--- config.mk ---
export PLATFORM = asap7
export DESIGN_NAME = instr_fetch_queue
export DESIGN_NICKNAME = d
export VERILOG_FILES = /design/src/rtl/instr_fetch_queue.sv
export SDC_FILE = /design/constraint.sdc
export NUM_CORES = 1
export LEC_CHECK = 0
export BUFFER_PORTS_ARGS = -buffer_cell BUFx2_ASAP7_75t_R
export CAP_MARGIN = 10
export CORE_MARGIN = 1.2
export CORE_UTILIZATION = 60
export CORNER = TC
export CTS_CLUSTER_SIZE = 40
export DETAILED_ROUTE_END_ITERATION = 8
export PLACE_DENSITY = 0.82
export SLEW_MARGIN = 10
export SYNTH_ARGS = -nofsm -noshare
export SYNTH_HDL_FRONTEND = slang
export SYNTH_SLANG_ARGS = --single-unit
--- constraint.sdc ---
# times in ps, capacitances in fF
create_clock -name clk -period 700 [get_ports clk]
set_input_delay 70 -clock clk [delete_from_list [all_inputs] [get_ports clk]]
set_output_delay 70 -clock clk [all_outputs]
set_load 1 [all_outputs]
--- src/rtl/instr_fetch_queue.sv ---
`default_nettype none
//============================================================================
// Module   : instr_fetch_queue
// Brief    : Instruction-fetch FSM with a DEPTH-entry prefetch queue and
//            redirect/discard handling. Optional perf counters: IFQ_PERF_EN.
// Revision : 1.0 - initial release
//============================================================================
module instr_fetch_queue #(
    parameter int AW                = 32,
    parameter int W                 = 32,
    parameter int DEPTH             = 4,
    parameter logic [AW-1:0] RESET_PC = {AW{1'b0}}
) (
    input  logic          clk,
    input  logic          reset_n,
    output logic          imem_req,
    output logic [AW-1:0] imem_adr,
    input  logic [W-1:0]  imem_rdata,
    input  logic          imem_ack,
    input  logic          imem_abort,
    input  logic          redirect,
    input  logic [AW-1:0] redirect_pc,
    output logic          out_valid,
    input  logic          out_ready,
    output logic [W-1:0]  out_instr,
    output logic [AW-1:0] out_pc4
`ifdef IFQ_PERF_EN
    ,
    output logic [31:0]   fetch_cnt,
    output logic [31:0]   discard_cnt
`endif
);

    localparam int c_IDX_W = $clog2(DEPTH);

    localparam logic [1:0] c_IDLE = 2'd0;
    localparam logic [1:0] c_REQ  = 2'd1;
    localparam logic [1:0] c_WAIT = 2'd2;

    localparam logic [c_IDX_W:0] c_PTR_ONE = {{c_IDX_W{1'b0}}, 1'b1};

    logic [1:0]       r_state;
    logic [1:0]       w_state_nxt;
    logic [AW-1:0]    r_fpc;
    logic [AW-1:0]    r_adr;
    logic             r_discard;
    logic [c_IDX_W:0] r_wptr;
    logic [c_IDX_W:0] r_rptr;
    logic [W-1:0]     r_instr_mem [DEPTH];
    logic [AW-1:0]    r_pc4_mem   [DEPTH];

    logic             w_empty;
    logic             w_full;
    logic             w_pop;
    logic             w_in_wait;
    logic             w_resp;
    logic             w_ack_ok;
    logic             w_drop;
    logic             w_push;
    logic [AW-1:0]    w_fpc_inc;

    assign w_empty   = (r_wptr == r_rptr);
    assign w_full    = (r_wptr[c_IDX_W] != r_rptr[c_IDX_W]) &&
                       (r_wptr[c_IDX_W-1:0] == r_rptr[c_IDX_W-1:0]);
    assign w_pop     = !w_empty && out_ready;
    assign w_in_wait = (r_state == c_WAIT);
    assign w_resp    = w_in_wait && (imem_ack || imem_abort);
    // abort has precedence over ack when both arrive together
    assign w_ack_ok  = w_in_wait && imem_ack && !imem_abort;
    assign w_drop    = r_discard || redirect;
    assign w_push    = w_ack_ok && !w_drop;
    assign w_fpc_inc = r_fpc + AW'(4);

    always_comb begin
        w_state_nxt = r_state;
        case (r_state)
            c_IDLE: begin
                // slot reserved at issue, so a pop this cycle frees room
                if (!redirect && (!w_full || w_pop)) begin
                    w_state_nxt = c_REQ;
                end
            end
            c_REQ: begin
                w_state_nxt = c_WAIT;
            end
            c_WAIT: begin
                if (imem_abort) begin
                    w_state_nxt = w_drop ? c_IDLE : c_REQ;
                end else if (imem_ack) begin
                    w_state_nxt = c_IDLE;
                end
            end
            default: begin
                w_state_nxt = c_IDLE;
            end
        endcase
    end

    always_ff @(posedge clk) begin
        if (!reset_n) begin
            r_state   <= c_IDLE;
            r_fpc     <= RESET_PC;
            r_adr     <= RESET_PC;
            r_discard <= 1'b0;
        end else begin
            r_state <= w_state_nxt;

            if (redirect) begin
                r_fpc <= redirect_pc;
            end else if (w_push) begin
                r_fpc <= w_fpc_inc;
            end

            // address for the memory is frozen once the fetch leaves IDLE
            if (r_state == c_IDLE) begin
                r_adr <= r_fpc;
            end

            if (w_resp) begin
                r_discard <= 1'b0;
            end else if (redirect && (r_state != c_IDLE)) begin
                r_discard <= 1'b1;
            end
        end
    end

    always_ff @(posedge clk) begin
        if (!reset_n) begin
            r_wptr <= '0;
            r_rptr <= '0;
            for (int i = 0; i < DEPTH; i++) begin
                r_instr_mem[i] <= '0;
                r_pc4_mem[i]   <= '0;
            end
        end else begin
            if (w_push) begin
                r_instr_mem[r_wptr[c_IDX_W-1:0]] <= imem_rdata;
                r_pc4_mem[r_wptr[c_IDX_W-1:0]]   <= w_fpc_inc;
                r_wptr <= r_wptr + c_PTR_ONE;
            end

            if (redirect) begin
                r_rptr <= r_wptr;
            end else if (w_pop) begin
                r_rptr <= r_rptr + c_PTR_ONE;
            end
        end
    end

    assign imem_req  = (r_state == c_REQ);
    assign imem_adr  = (r_state == c_IDLE) ? r_fpc : r_adr;
    assign out_valid = !w_empty;
    assign out_instr = r_instr_mem[r_rptr[c_IDX_W-1:0]];
    assign out_pc4   = r_pc4_mem[r_rptr[c_IDX_W-1:0]];

`ifdef IFQ_PERF_EN
    logic [31:0] r_fetch_cnt;
    logic [31:0] r_discard_cnt;

    always_ff @(posedge clk) begin
        if (!reset_n) begin
            r_fetch_cnt   <= '0;
            r_discard_cnt <= '0;
        end else begin
            if (w_push) begin
                r_fetch_cnt <= r_fetch_cnt + 32'd1;
            end
            if (w_resp && w_drop) begin
                r_discard_cnt <= r_discard_cnt + 32'd1;
            end
        end
    end

    assign fetch_cnt   = r_fetch_cnt;
    assign discard_cnt = r_discard_cnt;
`endif

endmodule
`default_nettype wire
# Word-level counts from Yosys, hierarchy flattened
# Memories as Yosys holds them, arrays and structs flattened. A register that Yosys moved wholly into a read port is not among the register bits.
# Index checks and enable logic that the tools add are counted.
[op_classes]
n_reduce_logical = 24
eq_ne = 7
mux = 24
add_sub_neg = 3
n_bitwise = 1
[op_table]
columns = ["cell", "count"]
rows = [
  ["32-bit 2-to-1 mux", 5],
  ["32-bit OR reduction", 2],
  ["32-bit by 3-bit adder with 32-bit output (second input constant)", 1],
  ["2-bit 2-to-1 mux", 9],
  ["1-bit logical AND", 8],
  ["1-bit 2-to-1 mux", 7],
  ["3-bit by 1-bit adder with 3-bit output (second input constant)", 2],
  ["3-bit 2-to-1 mux", 2],
  ["2-bit case mux with 3 select lines", 1],
  ["2-bit nonzero test", 3],
  ["1-bit zero test", 5],
  ["3-bit == test", 1],
  ["1-bit logical OR", 3],
  ["3-bit != test (second input constant)", 1],
  ["2-bit by 1-bit == test with 1-bit output (second input constant)", 1],
  ["2-bit == test", 1],
  ["2-bit == test (second input constant)", 1],
  ["2-bit zero test", 1],
  ["2-bit != test (second input constant)", 1],
  ["2-bit AND reduction", 1],
  ["2-bit OR reduction", 1],
  ["1-bit != test", 1],
  ["1-bit inverter", 1],
]
[totals]
memories = 2
ramBits = 256
output_inout_bits = 98
input_bits = 70
regBits = 73
[memory_table]
columns = ["memory", "words", "width", "rd", "rd_clocked_by_memory_dff", "write_ports", "line_no", "source"]
rows = [
  ["r_instr_mem", 4, 32, 1, 1, 4, "49", "logic [W-1:0] r_instr_mem [DEPTH];"],
  ["r_pc4_mem", 4, 32, 1, 1, 4, "50", "logic [AW-1:0] r_pc4_mem [DEPTH];"],
]

# Longest topological paths before layout
# Gate-level depths: netlist of the first run.
[depth]
depth_word = 9
mapped_depth = 9
ltp_nobuf = 6

# Worst setup path after synthesis of the first run
# No wires, ideal clock.
[synth_path]
path_type = "input-to-reg"
start = "in redirect"
end = "mem r_pc4_mem[0][14]"
path_buffers = 4
slack_ps = 353.7
t_required_ps = 680.0
t_arrival_ps = 326.3
stages = 8
path_cell_list = "BUFx2 > INVx1 > AND4x1 > AND3x1 > BUFx2 > BUFx2 > BUFx2 > AO21x1"
[synth_rtl]
columns = ["item", "line_no", "source"]
rows = [
  ["from (decl)", "21", "input logic redirect,"],
  ["to (decl)", "50", ""],
]

==> results of run 1 <==
==> critical path: stages (launching register included) <==
cell and delay [ps]:
DFFHQNx3 131, BUFx24 71, OA211x2 82, AO21x1 24, BUFx2 21
==> flip-flops by register name, summed over array words and instances, names as in the netlist, named ones only <==
name and flops:
r_wptr 3, r_instr_mem 128, r_state 2, r_adr 32, r_discard 1, r_pc4_mem 128
r_rptr 3, r_fpc 32
==> through the flow <==
stage | util | power [mW] | hold WS, ps | setup WS, ps | instance area (um^2)
floorplan | - | 0.6596 | 50.73 | 353.7 | 226.5
global placement | 0.6284 | 0.6834 | 52.57 | 239.0 | 233.5
detailed placement | 0.6284 | 0.6840 | 52.69 | 235.1 | 233.5
CTS | 0.6615 | 1.114 | 0.3678 | 185.4 | 245.8
global route | 0.6619 | 1.138 | 4.857 | 126.0 | 246.0
finish | 0.6619 | 1.115 | 10.90 | 118.2 | 246.0
==> power breakdown <==
group	switching, mW	internal [mW]
sequential	0.00941	0.573
clock	0.200	0.245
combinational	0.0468	0.0402
==> per-layer routing <==
layer | up-vias | wire (um) | share of wire
M7 | - | 0 | 0
M6 | 0 | 1 | 0.00020
M5 | 4 | 134 | 0.027
M4 | 145 | 687 | 0.14
M3 | 1308 | 2398 | 0.48
M2 | 9085 | 1797 | 0.36
M1 | 6479 | - | -
==> layout make-up <==
cell class / instances / area, um^2
multi-input combinational: 1085 / 106.4
fill: 1927 / 125.7
clock buffer: 69 / 9.462
timing repair buffer: 223 / 17.04
tap: 142 / 4.141
inverter: 275 / 12.04
sequential: 331 / 96.56
clock inverter: 3 / 0.2624
==> logic make-up (layout without fill, tap and decap cells) <==
kind of cell / after synthesis / count (layout)
AND/OR/NAND/NOR: 499 / 499
buffers and inverters: 430 / 570
AO/OA/AOI/OAI: 566 / 566
XOR/XNOR: 20 / 20
flip-flops: 331 / 331
==> cells in the mapped netlist (3+ instances only) <==
cell      count
XNOR2x2      14
AOI22x1       3
NOR2x1       83
AO22x1       21
BUFx2       151
AO32x1       88
OR5x1         5
OA211x2      75
AO21x1      279
OR3x1        31
AND3x1      165
AND2x2       63
AOI21x1      15
XOR2x2        6
OR4x2         3
OAI21x1      14
OAI22x1      31
OA21x2       37
OR4x1        11
NAND2x1     115
OR2x2        13
DFFHQNx1    331
INVx1       275
BUFx6f        3
==> how the worst max path moves through the flow <==
stage          startpoint            endpoint  cells after the start
4_1_cts              flop        out_instr[3]                      5
6_report             flop       out_instr[21]                      4
3_5_place_dp      reset_n   r_instr_mem[0][4]                      7
5_1_grt              flop          out_pc4[7]                      4
3_3_place_gp      reset_n  r_instr_mem[0][21]                      7
2_1_floorplan    redirect    r_pc4_mem[0][14]                      8
==> results.md, run 1 <==
* Status: complete, no violations
* Ys Warns at 1
* Crit Path Max Fanout at 130
* R2r worst-path depth at 7
* M4 Usage GRT at 0.03158
* Cell taking the most area after synthesis: DFFHQNx1
* Post-CTS sizing at 0
* Drt total wl at 5.018 mm
* Critical setup path kind: reg2out
* Post-detail-place hpwl at 3.232 mm
* Main combinational cell family by area after synthesis: compound AO/OA/AOI/OAI gates
* Synth cell types at 34
* Core Box Area at 371.6 um^2
* Initial Util at 0.6096
* CTS Hold Buffers Added at 35
* Num CTS Buffers at 40
* Async S/R FF share, synth at 0
* Worst Hold Launch: redirect_pc[21]
* CTS tree: built
* RSZ-0062 raised after global routing: false
* First-pass GRT wire length at 7.755 mm
* Wirelength per Cell at 2.358 um
* Fraction of layout instances using a drive strength above 1 at 0.2598
* Hold Crit Depth at 3
* Period Utilization, post-route at 0.8311
* Slew headroom at 0.1667
* Setup TNS at 0 ps
* Clock H-tree levels at 2
* CTS Buffer Depth at 3
* Fin cells at 2,128
* Final hold violation count at 0
* Main synth FF type: DFFHQNx1
* Most frequent cells in the layout: DFFHQNx1 (329), AO21x1 (279), INVx1 (274), BUFx2 (219), AND3x1 (165)
* # setup viols final at 0
* Final Slew Violations at 0
* Setup Skew at 6.813 ps
* Sink Count at 331
* CTS clk-pin slew, worst paths at 16 ps
* Die height at 21.83 um
* Clock root buffer: BUFx4
* Fmax at 1719 MHz
* Max-cap violations at 0
* Post-synthesis adder-cell area fraction at 0
* Drt drc at 0
* Die X at 21.83 um
* VDD IR max at 1.712 mV
* XOR/XNOR Fraction of Synth Area at 0.01416
* Type of origin of the critical path: flop
* Lkg Pwr at 240.8 nW
* Skew-Pair Late Insertion Delay at 99 ps
* IO Pins at 168
* Critical path required time at 630 ps
* PortBufs at 167
* Reg-to-Reg Start: r_state[1]
* M3 Use GR at 0.2456
* Via-per-instance ratio at 7.999
* Post-synthesis compound-gate area fraction at 0.2594
* Pre-antenna DRT Iters at 4
* Final Wtd Congestion at 0.5580
* All-Layer GR Usage at 0.1220
* Reg2reg end: r_instr_mem[0][19]
* Via count at 17,020
* Synthesized-area fraction occupied by and/or/nand/nor cells at 0.1963
* R2r setup slk at 246 ps
* Area contributors post-synth: DFFHQNx1 (43%), AO21x1 (11%), AND3x1 (6.4%), INVx1 (5.3%), BUFx2 (4.9%)
* Synth Instances at 1,846
* Least-Margin Pin Slew at 266.7 ps
* Synth top area share at 0.4261
* Power per Cell Area at 4534 nW/um^2
* Min Tclk post-route at 581.8 ps
* # diodes at 0
* Initial drt markers at 552
* Mapped Area at 226.5 um^2
* Busiest grt layer: M2
* Endpoint class of the critical path: output port
* Tightest Hold Check Type: in2reg
* Mapped Avg Cell Area at 0.1227 um^2
* Nets at 2,026
* Area Overhead vs Synth at 8.580%
* Vias in the first global route at 15,160
* M2 Usage GRT at 0.2928
* Seq cells post-synth at 331
* WHS Endpoint: r_fpc[21]
* Setup Fix Bufs, Post-CTS at 0
* Post-Place Cells at 2,019
* Critical Path AT at 512 ps
* Sequential fraction of the synthesis area at 0.4261
* Syn_nets at 1,916
* GR Overflow Total at 0
* # rows at 71
* Routed Antenna Nets at 0
* Most common cell after layout, fill and taps aside: DFFHQNx1
* Die area at 476.5 um^2
* Largest net degree at the start of global routing at 131
No activity file was read; power rests on OpenSTA's default activity.
==> inputs of run 2 (changes only) <==
- ABC_AREA: not set -> 1
- clock period: 700 -> 610 ps (I/O delays scaled with it)
==> run 2 against run 1 <==
Net effect:
- die area increased by 1.8%
- critical path type unchanged
- via count is 4.0% lower
- largest cell class unchanged
- sequential power increased by 14%
- sequential share of layout area is 1.5 points lower
- cell area is 3.9% higher
- count of clock-buffer cells in the layout fell by 1
- setup slack improved by 18 ps
- critical path depth increased by 1
==> results.md, run 2 <==
* Status: complete, no violations
* VDD IR max at 1.710 mV (-0.13%)
* Pre-antenna DRT Iters at 4 (unchanged)
* Critical path required time at 549 ps (-81 ps)
* Dpl ws at 187.6 ps (-47.51 ps)
* Max-cap violations at 0 (unchanged)
* Slew headroom at 0.1161 (-0.05054)
* Main synth FF type: DFFHQNx1
* Min Hold Slack at 8.872 ps (-2.028 ps)
* RSZ-0062 raised after global routing: false
* Wirelength per Cell at 2.332 um (-1.1%)
* Post-Place Cells at 1,949 (-3.5%)
* Synth top cells by count: DFFHQNx1 (331), AO21x1 (321), OAI21x1 (179)
* GR Overflow Total at 0 (unchanged)
* First-pass GRT wire length at 7.747 mm (-0.10%)
* Fillers at 1,908 (-0.99%)
* Fraction of layout instances using a drive strength above 1 at 0.2609 (+0.001117)
* Wl on M2 at 1.810 mm (+0.72%)
* CTS Buffer Depth at 3 (unchanged)
* Vias in the first global route at 15,080 (-0.53%)
* Via-per-instance ratio at 7.741 (-3.2%)
* Most frequent cells in the layout: DFFHQNx1 (329), AO21x1 (319), BUFx2 (273), OAI21x1 (179), NAND2x1 (167)
* Sink Count at 331 (unchanged)
* Total Power at 1.342 mW (+20%)
* Fin util at 0.6725 (+0.01068)
* Setup Fix Bufs, Post-CTS at 0 (unchanged)
* Num CTS Buffers at 40 (unchanged)
* Cell with the most instances after synthesis: DFFHQNx1
* Crit Path Max Fanout at 39 (-70%)
* IO Pins at 168 (unchanged)
* PortBufs at 167 (unchanged)
* Type of origin of the critical path: flop
* Die height at 22.03 um (+0.90%)
* Mapped Area at 231.2 um^2 (+2.0%)
* # setup viols final at 0 (unchanged)
* Synth top area share at 0.4176 (-0.008519)
* Drt drc at 0 (unchanged)
* Tightest Hold Check Type: in2reg
* Seq cells post-synth at 331 (unchanged)
* Sequential fraction of the synthesis area at 0.4176 (-0.008519)
* Fin cells at 2,110 (-0.85%)
* Async S/R FF share, synth at 0 (unchanged)
* Worst Path Buf+Inv at 2 (unchanged)
* Die X at 22.03 um (+0.90%)
* Final Wtd Congestion at 0.5801 (+4.0%)
* Register area at 96.56 um^2 (unchanged)
* M3 routed WL at 2.420 mm (+0.92%)
* Power per Cell Area at 5250 nW/um^2 (+16%)
* Critical-path top delay cell: AND2x2
* Crit path cell chain: AND2x2, BUFx3, NOR2x1, AO21x1, BUFx2
* Min Tclk post-route at 474.3 ps
* Setup TNS at 0 ps (unchanged)
* Lkg Pwr at 233.0 nW (-3.2%)
* Area contributors post-synth: DFFHQNx1 (42%), AO21x1 (12%), OAI21x1 (9.0%), NAND2x1 (6.3%), OAI22x1 (6.1%)
* Synth Instances at 1,743 (-5.6%)
* # diodes at 0 (unchanged)
* CTS clk-pin slew, worst paths at 16 ps (about the same)
* Final instance area at 255.6 um^2 (+3.9%)
* Least-Margin Pin Slew at 282.8 ps (+16.17 ps)
* Cell taking the most area after synthesis: DFFHQNx1
* Die area at 485.2 um^2 (+1.8%)
* Endpoint class of the critical path: output port
* CTS tree: built
* Synth cell types at 31 (-8.8%)
* Final hold violation count at 0 (unchanged)
* Nets at 2,007 (-0.94%)
* Post-detail-place hpwl at 3.118 mm (-3.5%)
* Critical setup path kind: reg2out
* Fmax at 2109 MHz
* Setup Skew at 6.790 ps (-0.02247 ps)
* Initial Util at 0.6083 (-0.001284)
* Initial drt markers at 320 (-42%)
* Mapped Avg Cell Area at 0.1326 um^2 (+8.1%)
* # rows at 72 (+1.4%)
* CP max stage delay at 89 ps (-42 ps)
* Routed Antenna Nets at 0 (unchanged)
* Via count at 16,330 (-4.0%)
* Skew-Pair Late Insertion Delay at 101 ps (+3 ps)
* Clock H-tree levels at 2 (unchanged)
* Ys Warns at 1 (unchanged)
* Placed inst area at 239.1 um^2 (+2.4%)
* Final WS setup at 135.7 ps (+17.50 ps)
* Biggest regs: r_instr_mem: 128 flops, r_pc4_mem: 128 flops
* Area Overhead vs Synth at 10.57%
* Clock root buffer: BUFx4
* Most common cell after layout, fill and taps aside: DFFHQNx1
* Core Box Area at 380.0 um^2 (+2.3%)
* Critical Path AT at 413 ps (-99 ps)
* Syn_nets at 1,813 (-5.4%)
* Final Slew Violations at 0 (unchanged)
* Multi-input gate area at 117.4 um^2 (+10%)
* Drt total wl at 4.921 mm (-1.9%)
* Period Utilization, post-route at 0.7775
* M4 Wirelength at 579 um (-16%)
* Top cell family by delay on the critical path: simple AND/OR/NAND/NOR gates
* Largest net degree at the start of global routing at 129 (-1.5%)
* All-Layer GR Usage at 0.1219 (about the same)
-- run 2: cell count changes after synthesis, moves of 35 or more --
cell     previous run  this run
AO32x1             88         0
OR3x1              31        66
OA211x2            75         0
OAI21x1            14       179
OAI22x1            31        96
NAND2x1           115       167
AO21x1            279       321
AND3x1            165         3
INVx1             275       139
BUFx2             151        82
-- run 2: path summary, 6_finish.rpt --
path                                         start                 end  slack [ps]  cells after the start
worst max-delay path                    r_state[1]        imem_adr[18]         136                      5
worst min-delay path                imem_rdata[26]  r_instr_mem[3][26]           9                      4
worst max register to register          r_state[0]  r_instr_mem[0][26]         177                      9
worst min register to register  r_instr_mem[1][25]  r_instr_mem[1][25]          53                      1
-- run 2: worst register-to-register path, stage by stage (launching register included) --
cell      delay, ps
DFFHQNx1         61
INVx2            18
NOR2x2           18
NAND2x2          20
NOR2x2           32
NAND2x2          55
INVx4            30
NAND2x2          73
BUFx10           76
OAI22x1          39
-- run 2: timing repair --
item / in CTS / in global routing
hold buffers: 86 / 4
endpoints found under the hold margin: 159 / 4
gates resized for setup: 0 / 0
-- run 2: kinds of logic after synthesis --
kind of cell              Yosys count  synth area share
DFF                               331            0.4176
buffers and inverters             269           0.07487
AOI/OAI and AO/OA                 648            0.3020
xor gates and xnor gates           14          0.009714
and+or+nand+nor                   481            0.1958
-- run 2: where the power goes --
part	total [mW]	switching, mW	internal (mW)
Clock	0.519	0.229	0.291
Sequential	0.665	0.00841	0.656
Combinational	0.158	0.0913	0.0662
-- run 2: routing by layer --
layer	vias to the layer above	GRT usage	share of wire
M1	6236	-	-
M2	8913	0.2850	0.37
M3	1046	0.2510	0.49
M4	138	0.03506	0.12
M5	0	0.02080	0.022
M6	0	0	0
M7	-	0	0
-- run 2: final cells by class --
cell class	instances	area share
timing repair buffer	278	0.08278
clock inverter	3	0.0008557
inverter	143	0.02510
tap	144	0.01643
multi-input combinational	1143	0.4592
sequential	331	0.3778
clock buffer	68	0.03782
==> inputs of run 3 (changes only) <==
- ABC_AREA: 1 -> 0
- clock period: 610 -> 468 ps (I/O delays scaled with it)
==> run 3 against run 2 <==
Net effect:
- first-iteration DRC count is 57% higher
- sequential power is 31% higher
- combinational power is 5% lower
==> results.md, run 3 (synthesis results as in run 1) <==
* CTS Hold Buffers Added at 109 (+27%)
* # setup viols final at 0 (unchanged)
* Clock root buffer: BUFx4
* Most frequent cells in the layout: DFFHQNx1 (329), BUFx2 (318), AO21x1 (279), INVx1 (274), AND3x1 (165)
* Drt total wl at 5.165 mm (+5.0%)
* Routed Antenna Nets at 0 (unchanged)
* Status: complete, no violations
* Initial Util at 0.6096 (+0.001284)
* Wirelength per Cell at 2.300 um (-1.4%)
* WHS Endpoint: r_fpc[19]
* Critical Path AT at 395 ps (-18 ps)
* Final instance area at 255.9 um^2 (+0.11%)
* R2r setup slk at 80 ps (-97 ps)
* Critical path required time at 421 ps (-128 ps)
* CTS Buffer Depth at 3 (unchanged)
* Critical setup path kind: reg2out
* Min Hold Slack at 6.064 ps (-2.808 ps)
* Power per Cell Area at 6596 nW/um^2 (+26%)
* GR Overflow Total at 0 (unchanged)
* RSZ-0062 raised after global routing: false
* Pre-antenna DRT Iters at 4 (unchanged)
* Setup Skew at 6.900 ps (+0.1092 ps)
* Worst Path Buf+Inv at 3 (+1)
* Via-per-instance ratio at 7.823 (+1.1%)
* Biggest regs: r_instr_mem: 128 flops, r_pc4_mem: 128 flops
* Die X at 21.83 um (-0.89%)
* Wl on M2 at 1.829 mm (+1.0%)
* CTS tree: built
* Setup TNS at 0 ps (unchanged)
* Clock H-tree levels at 2 (unchanged)
* Fraction of layout instances using a drive strength above 1 at 0.3013 (+0.04039)
* Min Tclk post-route at 441.7 ps
* Fillers at 1,876 (-1.7%)
* # diodes at 0 (unchanged)
* VDD IR max at 2.069 mV (+21%)
* Type of origin of the critical path: flop
* Tightest Hold Check Type: in2reg
* Critical-path top delay cell: DFFHQNx3
* Die area at 476.5 um^2 (-1.8%)
* Worst path depth at 5 (unchanged)
* Reg2reg end: r_pc4_mem[2][19]
* Least-Margin Pin Slew at 230.2 ps (-52.66 ps)
* Worst Hold Launch: redirect_pc[19]
* Period Utilization, post-route at 0.9438
* Fmax at 2264 MHz
* PortBufs at 167 (unchanged)
* Placed inst area at 235.5 um^2 (-1.5%)
* Largest net degree at the start of global routing at 187 (+45%)
* Sink Count at 331 (unchanged)
* Endpoint class of the critical path: output port
* # rows at 71 (-1.4%)
* Post-detail-place hpwl at 3.292 mm (+5.6%)
* Top cell family by delay on the critical path: buffers and inverters
* Num CTS Buffers at 40 (unchanged)
* First-pass GRT wire length at 7.932 mm (+2.4%)
* Core Box Area at 371.6 um^2 (-2.2%)
* Die height at 21.83 um (-0.89%)
* Final hold violation count at 0 (unchanged)
* Lkg Pwr at 253.2 nW (+8.7%)
* CTS clk-pin slew, worst paths at 16 ps (about the same)
* Drt drc at 0 (unchanged)
* Hold Crit Depth at 4 (unchanged)
* Initial drt markers at 503 (+57%)
* Vias in the first global route at 15,560 (+3.2%)
* Post-CTS sizing at 0 (unchanged)
* M3 routed WL at 2.494 mm (+3.1%)
* Max-cap violations at 0 (unchanged)
* Crit Path Max Fanout at 37 (-5.1%)
* Total Power at 1.688 mW (+26%)
* Reg-to-Reg Start: r_fpc[2]
* Crit path cell chain: BUFx6f, BUFx10, OA211x2, AO21x1, BUFx2
* M4 Wirelength at 689 um (+19%)
* Final Wtd Congestion at 0.5769 (-0.55%)
* Via count at 17,570 (+7.6%)
* IO Pins at 168 (unchanged)
* Slew headroom at 0.2807 (+0.1645)
* Final Slew Violations at 0 (unchanged)
* CP max stage delay at 92 ps (+3 ps)
* R2r worst-path depth at 6 (-3)
* Skew-Pair Late Insertion Delay at 100 ps (about the same)
* Setup Fix Bufs, Post-CTS at 0 (unchanged)
* Nets at 2,149 (+7.1%)
* Area Overhead vs Synth at 12.95%
* Most common cell after layout, fill and taps aside: DFFHQNx1
* All-Layer GR Usage at 0.1255 (+0.003641)
==> run 3: worst register-to-register path, stage by stage (launching register included) <==
cell	delay, ps
DFFHQNx1	78
OR4x2	66
OR3x2	60
OR4x1	69
OR3x1	44
AOI21x1	27
AO32x1	32
==> run 3: layer usage <==
metal  global-route usage  up-vias  part of all wire
M7                      0        -                 0
M6                      0        0                 0
M5                0.02657        0             0.029
M4                0.03489      169              0.13
M3                 0.2557     1363              0.48
M2                 0.2936     9318              0.35
M1                      -     6720                 -
==> run 3: power breakdown <==
group / internal [mW] / total [mW] / switching [mW] / leakage [nW]
combinational: 0.0737 / 0.150 / 0.0761 / 168
sequential: 0.858 / 0.870 / 0.0126 / 72.9
clock: 0.368 / 0.667 / 0.300 / 12.5
==> run 3: worst max path at each step <==
| stage | from | endpoint | slack (ps) |
|---|---|---|---|
| 4_1_cts | flop | out_pc4[31] | 35 |
| 6_report | flop | out_instr[7] | 26 |
| 3_5_place_dp | r_fpc[2] | r_pc4_mem[2][19] | 83 |
| 5_1_grt | flop | out_instr[2] | 18 |
| 3_3_place_gp | r_fpc[2] | r_pc4_mem[1][19] | 89 |
| 2_1_floorplan | r_fpc[3] | r_pc4_mem[3][26] | 126 |
==> run 3: per-stage QoR <==
stage | cells | utilization | setup WS (ps)
4_1_cts | 2212 | 0.6808 | 34.77
3_3_place_gp | 2036 | 0.6337 | 88.96
6_report | 2246 | 0.6885 | 26.31
2_1_floorplan | 1846 | - | 126.3
5_1_grt | 2246 | 0.6885 | 18.26
3_5_place_dp | 2036 | 0.6337 | 82.56
==> run 3: cell type report <==
type	instances	area, um^2	area share
multi-input cells	1085	106.4	0.4160
flip-flops and latches	331	96.56	0.3774
repair buffers	346	27.09	0.1059
inverters	275	12.04	0.04707
clock buffers	64	9.317	0.03641
well taps	142	4.141	0.01618
clock inverters	3	0.2624	0.001026
